## src/rtl/fetch_stage.sv

```systemverilog
// ----------------------------------------------------------------------------
// fetch_stage : PC owner, 1-cycle imem requester, 2-entry decode queue
// Revision    : 1.0
// ----------------------------------------------------------------------------
`default_nettype none

module fetch_stage #(
  parameter int DATA_WIDTH = 32,
  parameter int ADDRESS_WIDTH = 32,
  parameter logic [ADDRESS_WIDTH-1:0] RESET_PC = '0
) (
  input  logic                     clk,
  input  logic                     reset,
  output logic                     imem_enable,
  output logic [ADDRESS_WIDTH-1:0] imem_address,
  input  logic [DATA_WIDTH-1:0]    imem_data,
  input  logic                     redirect_valid,
  input  logic [ADDRESS_WIDTH-1:0] redirect_pc,
  output logic                     out_valid,
  input  logic                     out_ready,
  output logic [DATA_WIDTH-1:0]    out_instruction,
  output logic [ADDRESS_WIDTH-1:0] out_pc
);

  logic [ADDRESS_WIDTH-1:0] pc_q, pc_d;
  logic [ADDRESS_WIDTH-1:0] inflight_pc_q, inflight_pc_d;
  logic                     inflight_q, inflight_d;
  logic [DATA_WIDTH-1:0]    fifo_instr_q [2];
  logic [DATA_WIDTH-1:0]    fifo_instr_d [2];
  logic [ADDRESS_WIDTH-1:0] fifo_pc_q [2];
  logic [ADDRESS_WIDTH-1:0] fifo_pc_d [2];
  logic                     rd_ptr_q, rd_ptr_d;
  logic                     wr_ptr_q, wr_ptr_d;
  logic [1:0]               count_q, count_d;

  logic       pop;
  logic       push;
  logic       issue;
  logic [1:0] occupancy;
  logic       unused_redirect_lsbs;

  assign unused_redirect_lsbs = ^redirect_pc[1:0];

  assign out_valid       = (count_q != 2'd0) && !redirect_valid && !reset;
  assign pop             = out_valid && out_ready;
  assign push            = inflight_q && !redirect_valid;
  assign out_instruction = fifo_instr_q[rd_ptr_q];
  assign out_pc          = fifo_pc_q[rd_ptr_q];

  // Every outstanding request owns a queue slot, so responses always fit.
  assign occupancy    = count_q + {1'b0, inflight_q};
  assign issue        = !reset && !redirect_valid && (occupancy <= (2'd1 + {1'b0, pop}));
  assign imem_enable  = issue;
  assign imem_address = pc_q;

  always_comb begin
    pc_d          = pc_q;
    inflight_d    = issue;
    inflight_pc_d = inflight_pc_q;
    fifo_instr_d  = fifo_instr_q;
    fifo_pc_d     = fifo_pc_q;
    rd_ptr_d      = rd_ptr_q;
    wr_ptr_d      = wr_ptr_q;
    count_d       = count_q + {1'b0, push} - {1'b0, pop};

    if (issue) begin
      pc_d          = pc_q + ADDRESS_WIDTH'(4);
      inflight_pc_d = pc_q;
    end
    if (push) begin
      fifo_instr_d[wr_ptr_q] = imem_data;
      fifo_pc_d[wr_ptr_q]    = inflight_pc_q;
      wr_ptr_d               = !wr_ptr_q;
    end
    if (pop) begin
      rd_ptr_d = !rd_ptr_q;
    end

    if (redirect_valid) begin
      pc_d     = {redirect_pc[ADDRESS_WIDTH-1:2], 2'b00};
      count_d  = 2'd0;
      rd_ptr_d = 1'b0;
      wr_ptr_d = 1'b0;
    end
  end

  always_ff @(posedge clk or posedge reset) begin
    if (reset) begin
      pc_q          <= RESET_PC;
      inflight_q    <= 1'b0;
      inflight_pc_q <= '0;
      rd_ptr_q      <= 1'b0;
      wr_ptr_q      <= 1'b0;
      count_q       <= 2'd0;
      for (int i = 0; i < 2; i++) begin
        fifo_instr_q[i] <= '0;
        fifo_pc_q[i]    <= '0;
      end
    end else begin
      pc_q          <= pc_d;
      inflight_q    <= inflight_d;
      inflight_pc_q <= inflight_pc_d;
      rd_ptr_q      <= rd_ptr_d;
      wr_ptr_q      <= wr_ptr_d;
      count_q       <= count_d;
      for (int i = 0; i < 2; i++) begin
        fifo_instr_q[i] <= fifo_instr_d[i];
        fifo_pc_q[i]    <= fifo_pc_d[i];
      end
    end
  end

endmodule

`default_nettype wire

```

## config.mk

```make
export PLATFORM = ihp-sg13g2
export DESIGN_NAME = fetch_stage
export DESIGN_NICKNAME = d
export VERILOG_FILES = /design/src/rtl/fetch_stage.sv
export SDC_FILE = /design/constraint.sdc
export NUM_CORES = 1
export LEC_CHECK = 0
export BUFFER_PORTS_ARGS = -buffer_cell sg13g2_buf_2
export CAP_MARGIN = 20
export CORE_MARGIN = 18
export CORE_UTILIZATION = 30
export DETAILED_ROUTE_END_ITERATION = 12
export PLACE_DENSITY_LB_ADDON = 0.2
export SYNTH_ARGS = -nofsm -noshare
export SYNTH_HDL_FRONTEND = slang
export SYNTH_SLANG_ARGS = --single-unit
```

## constraint.sdc

```tcl
create_clock -name clk -period 5.8 [get_ports clk]
set_input_delay 1.16 -clock clk [delete_from_list [all_inputs] [get_ports clk]]
set_output_delay 1.16 -clock clk [all_outputs]
set_load 0.05 [all_outputs]
```

==> metrics.txt, run 1 <==
setup ws final=between 2 and 3 ns; clock share of power=0.290; Flop pwr share=0.539; Leak=2195 nW; final hold viol count=0; I/O Pins=166; vias in the first global route=between 6000 and 7000; fin cells=between 900 and 1000; row count=60; DIE HEIGHT=266.5 µm; Place WS=about 2.6 ns; WL Metal4=464 µm; Detail Route Antenna Nets=0; Ys Warns=1; detailed-router iteration count before antenna repair=4; Worst Hold Class=register to register; Post-CTS Resized=0; post-synthesis sequential area ratio=0.5809; commonest non-fill, non-tap cell in the layout=mux2_1; largest net degree at the start of global routing=17; placed cell count=about 900; core area=approximately 52000 µm²; GPL Wtd Cong=0.5166; H-tree Lvls=5; crit path launch type=input pin; total gr overflow=0; routed wire length=33180 µm; clock-pin slew on the worst setup and hold paths=0.03 ns; pwr dens=223.2 nW/µm²; Area Overhead vs Synth=19.22%; GRT Total Usage=0.06160; total power draw=4.242 mW; Mapped Cells=713; setup bufs post-CTS=0; MaxCap Viol Count=0; Hold Buf Count CTS=0; total CTS buffers=49; Wirelength per Cell=34.60 µm; initial antenna violation count=0; Initial Util=0.3057; worst vdd ir=0.002008 V; kind of critical path=input pin to output port; Avg Synthesized Cell Area=22.36 µm²; RSZ-0062 raised after global routing=false; synth unique cells=35; die width=266.5 µm; CTS tree=built; status=finished, violations left; global-route wire length before repair=50280 µm; combinational share of power=0.172; DRC viols=0; Metal3 WL=16080 µm; DR vias/cell=6.312; Top FF cell, synth=dfrbpq_1; Port Buffers=between 150 and 200; clk buf depth=3; clock latency at the later pin of the worst-skew pair=0.37 ns; full die area=71030 µm²; max-fanout violation count=1; diode count=0; crit share post-route=0.5452; Setup TNS=0 ns; clk_skew=between 0.006 and 0.007 ns; Synth Cell Area=15940 µm²; Final HPWL DP=25450 µm; NumNets Final=a little over 1000; synthesis-stage register bit count=189; Final setup viols=0; Worst Path Arrival=about 2.0 ns; CP max FO=8; initial drt markers=between 200 and 250; max-slew violations=0; failing checks=fanout limit; Sw Share=0.2228; WL Metal2=16630 µm; Root Buffer=buf_8; post-route minimum period=3.162 ns; n_taps=0; Min Hold Slack=0.2931 ns; commonest non-fill, non-tap cells in the layout=mux2_1, dfrbpq_1, buf_2; Slew HR=0.6595; vias after detailed routing=just over 6000; clock sink total=189; Worst-Margin Slew=0.8539 ns; Internal=3.295 mW; Net Switching=945.3 µW; worst path required time=4.64 ns; Worst Setup End Kind=output port; Highest Clock Rate=316.3 MHz; share of cells above drive strength 1=0.2315
[layer usage]
layer,up-vias,track usage,part of all wire
Metal5,-,0,0
Metal2,2828,0.1422,0.50
Metal3,43,0.1075,0.48
Metal4,0,0,0.014
Metal1,3182,-,-
[cell type report]
type	count	area, µm²
fillers	3243	33140
flip-flops and latches	189	9259
multi-input cells	444	5993
repair buffers	243	2052
clock buffers	49	1504
inverters	27	152.4
tie cells	4	29.03
clock inverters	3	16.33
[sequential cells by signal (all words and copies together) (netlist names)]
signal and count:
fifo_instr_q 64, imem_address 30, fifo_pc_q 60, rd_ptr_q 1, inflight_q 1, count_q 2
wr_ptr_q 1, inflight_pc_q 30
[cells in the mapped netlist (6+ instances only)]
| cell | n | area (µm²) |
|---|---|---|
| mux2_1 | 200 | 3629 |
| dfrbpq_1 | 189 | 9259 |
| nand2_1 | 51 | 370.1 |
| o21ai_1 | 49 | 444.5 |
| a22oi_1 | 33 | 358.0 |
| inv_1 | 26 | 141.5 |
| nand3_1 | 23 | 208.7 |
| buf_1 | 22 | 159.7 |
| buf_2 | 17 | 154.2 |
| nor2_1 | 15 | 108.9 |
| buf_4 | 10 | 145.2 |
| nand4_1 | 10 | 108.9 |
| and2_1 | 6 | 54.43 |
| nor4_1 | 6 | 65.32 |
[power groups by stage]
stage / combinational, mW / sequential, mW / clock, mW
after global routing: 0.786 / 2.31 / 1.31
after global placement: 0.741 / 2.30 / 0
after floorplan: 0.517 / 2.32 / 0
after CTS: 0.745 / 2.29 / 1.25
after detailed placement: 0.740 / 2.31 / 0
final: 0.728 / 2.28 / 1.23
[critical path: stages]
cell and delay [ns]:
buf_2 0.10, or2_1 0.16, a21oi_2 0.10, nand2_1 0.27
inv_4 0.06, buf_2 0.16
[final timing paths]
check / startpoint / end / cells after the start / slack [ns]
max: redirect_valid / imem_enable / 6 / 2.64
min: inflight_pc_q[14]$_DFFE_PP0P_ / inflight_pc_q[14]$_DFFE_PP0P_ / 2 / 0.29
max reg2reg: count_q[0]$_DFF_PP0_ / imem_address[4]$_DFFE_PP0P_ / 11 / 3.64
min reg2reg: inflight_pc_q[14]$_DFFE_PP0P_ / inflight_pc_q[14]$_DFFE_PP0P_ / 2 / 0.29
max in group asynchronous: reset / fifo_instr_q[6]$_DFFE_PP0P_ / 7 / 3.48
min in group asynchronous: reset / inflight_pc_q[15]$_DFFE_PP0P_ / 2 / 1.17
[logic make-up (layout without fill, tap and decap cells)]
logic type             Yosys count  in the layout  synth area share
buffers and inverters           79            322           0.04280
other                            1              4         0.0004553
AO/OA/AOI/OAI                   90             90           0.05649
multiplexers                   200            200            0.2277
XOR/XNOR                         6              6          0.005464
AND/OR/NAND/NOR                148            148           0.08628
flip-flops                     189            189            0.5809
[metrics by stage]
step | utilization | area, µm²
after floorplan | - | 15960
after global placement | 0.3353 | 17490
after detailed placement | 0.3353 | 17490
after CTS | 0.3645 | 19010
after global routing | 0.3645 | 19010
final | 0.3645 | 19010
Power figures use the tool's default switching activity.
==> run 2: changes to the inputs <==
Clock period 5.8 ns to 2.6 ns, I/O delays scaled along.
==> run 2 against run 1 <==
Net effect: the flow still finishes with violations (fanout limit); power increased by 120%; sequential share of layout area decreased by 0.17 points; sequential cell count unchanged; first-iteration DRC count increased by 19%; critical path type is now register to output port; critical endpoint is now out_pc[29]; largest cell class unchanged.
==> metrics.txt, run 2 (synthesis results as in run 1) <==
status=finished, violations left; failing checks=fanout limit; commonest non-fill, non-tap cells in the layout=mux2_1, dfrbpq_1, buf_2; WHS Path Cells=2 (unchanged); clock-pin slew on the worst setup and hold paths=0.03 ns (about the same); crit path launch type=register; Hold Buf Count CTS=0 (unchanged); die width=266.5 µm (unchanged); row count=60 (unchanged); I/O Pins=166 (unchanged); Worst-Margin Slew=0.4178 ns (-0.4360 ns); clock latency at the later pin of the worst-skew pair=0.37 ns (about the same); Setup TNS=0 ns (unchanged); Worst Hold Class=register to register; vias after detailed routing=6066 (+0.21%); placed cell count=913 (+0.66%); setup bufs post-CTS=0 (unchanged); routed wire length=32970 µm (-0.62%); full die area=71030 µm² (unchanged); clk_skew=0.007141 ns (+0.0005433 ns); diode count=0 (unchanged); R2R setup slack=0.81 ns (-2.83 ns); Top reg by flops=fifo_instr_q; fin cells=965 (+0.63%); total gr overflow=0 (unchanged); GRT Metal2 Usage=0.1392 (-0.002940); Highest Clock Rate=about 480 MHz; Worst Setup End Kind=output port; grt Metal4 use=0.0004800 (+0.0004800); Hold Crit Endpoint=inflight_pc_q[29]$_DFFE_PP0P_; slowest cell delay on critical path=0.31 ns (+0.04 ns); worst r2r path cells=5 (-6); GPL Wtd Cong=0.5272 (+2.1%); Port Buffers=159 (unchanged); initial antenna violation count=0 (unchanged); total CTS buffers=49 (unchanged); share of cells above drive strength 1=0.2415 (+0.009960); Final HPWL DP=25610 µm (+0.63%); detailed-router iteration count before antenna repair=4 (unchanged); area of the multi-input gates=5993 µm² (unchanged); clock sink total=189 (unchanged); largest net degree at the start of global routing=17 (unchanged); H-tree Lvls=5 (unchanged); FF+latch area=9259 µm² (unchanged); clk buf depth=3 (unchanged); max-fanout violation count=1 (unchanged); Crit Reg-Reg Endpoint=imem_address[30]$_DFFE_PP0P_; DR vias/cell=6.286 (-0.41%); max reg flops=64 (unchanged); Root Buffer=buf_8; GR Util Metal3=0.1070 (-0.0004714); GR peak layer=Metal2; Most common cell on crit path=buf_2; pwr dens=496.2 nW/µm² (+120%); DIE HEIGHT=266.5 µm (unchanged); Detail Route Antenna Nets=0 (unchanged); Final setup viols=0 (unchanged); CP max FO=8 (unchanged); NumNets Final=1032 (+0.58%); RSZ-0062 raised after global routing=false; core area=52150 µm² (unchanged); Min Hold Slack=0.2936 ns (+0.0005060 ns); Hold Crit Start=inflight_pc_q[29]$_DFFE_PP0P_; Reg-to-Reg Start=imem_address[2]$_DFFE_PP0P_; commonest non-fill, non-tap cell in the layout=mux2_1; worst path required time=2.08 ns (-2.56 ns); worst vdd ir=0.005547 V (+180%); initial drt markers=261 (+19%); Initial Util=0.3057 (unchanged); largest registers=fifo_instr_q x64, fifo_pc_q x60; worst-path cell chain=buf_2, buf_1, mux2_1, buf_2; final instance area=19070 µm² (+0.35%); crit share post-route=0.7994; post-route minimum period=2.079 ns; final hold viol count=0 (unchanged); CTS tree=built; kind of critical path=register to output port; Wirelength per Cell=34.17 µm (-1.2%); GRT Total Usage=0.06092 (-0.0006757); Area Overhead vs Synth=19.65%; max-slew violations=0 (unchanged); global-route wire length before repair=50010 µm (-0.53%); Worst Path Arrival=1.56 ns (-0.44 ns); n_taps=0 (unchanged); MaxCap Viol Count=0 (unchanged); number of fill cells=3219 (-0.74%); Post-CTS Resized=0 (unchanged); CP max stage cell=dfrbpq_1; Leak=2195 nW (about the same); area post-placement=17550 µm² (+0.38%); Slew HR=0.8334 (+0.1739); DRC viols=0 (unchanged); vias in the first global route=6906 (+1.5%)
run 2: critical path: cells and delay by family (launching register included):
| kind | cells | cell delay (ns) |
|---|---|---|
| DFF | 1 | 0.31 |
| buffers and inverters | 3 | 0.64 |
| muxes | 1 | 0.23 |
run 2: routing by layer:
metal | vias up | routed length (µm)
Metal1 | 3184 | -
Metal2 | 2832 | 16690
Metal3 | 50 | 16080
Metal4 | 0 | 202
Metal5 | - | 0
run 2: worst max path at each step:
| stage | from | end | cells past startpoint |
|---|---|---|---|
| 6_report | rd_ptr_q$_DFFE_PP0P_ | out_pc[29] | 4 |
| 5_1_grt | rd_ptr_q$_DFFE_PP0P_ | out_instruction[8] | 4 |
| 4_1_cts | rd_ptr_q$_DFFE_PP0P_ | out_pc[24] | 4 |
| 3_5_place_dp | redirect_valid | fifo_instr_q[31]$_DFFE_PP0P_ | 7 |
| 3_3_place_gp | redirect_valid | fifo_instr_q[31]$_DFFE_PP0P_ | 7 |
| 2_1_floorplan | reset | imem_address[26]$_DFFE_PP0P_ | 6 |
run 2: power breakdown:
part	switching (mW)	total (mW)	internal (mW)
combinational	0.936	1.62	0.679
sequential	0.263	5.11	4.84
clock	0.912	2.74	1.83
total	2.11	9.46	7.35
run 2: final cells by class:
| cell class | instances | area share |
|---|---|---|
| Clock buffer | 49 | 0.07886 |
| Tie cell | 4 | 0.001522 |
| Timing Repair Buffer | 249 | 0.1108 |
| Inverter | 27 | 0.008276 |
| Multi-Input combinational cell | 444 | 0.3142 |
| Clock inverter | 3 | 0.0008562 |
| Sequential cell | 189 | 0.4854 |
run 2: through the flow:
stage               worst slack, ns  power (mW)    util
floorplan                    0.7022       6.278       -
global placement             0.5691       6.786  0.3366
detailed placement           0.5664       6.793  0.3366
CTS                          0.4131       9.565  0.3658
global route                 0.3232       9.847  0.3658
finish                       0.5215       9.465  0.3658
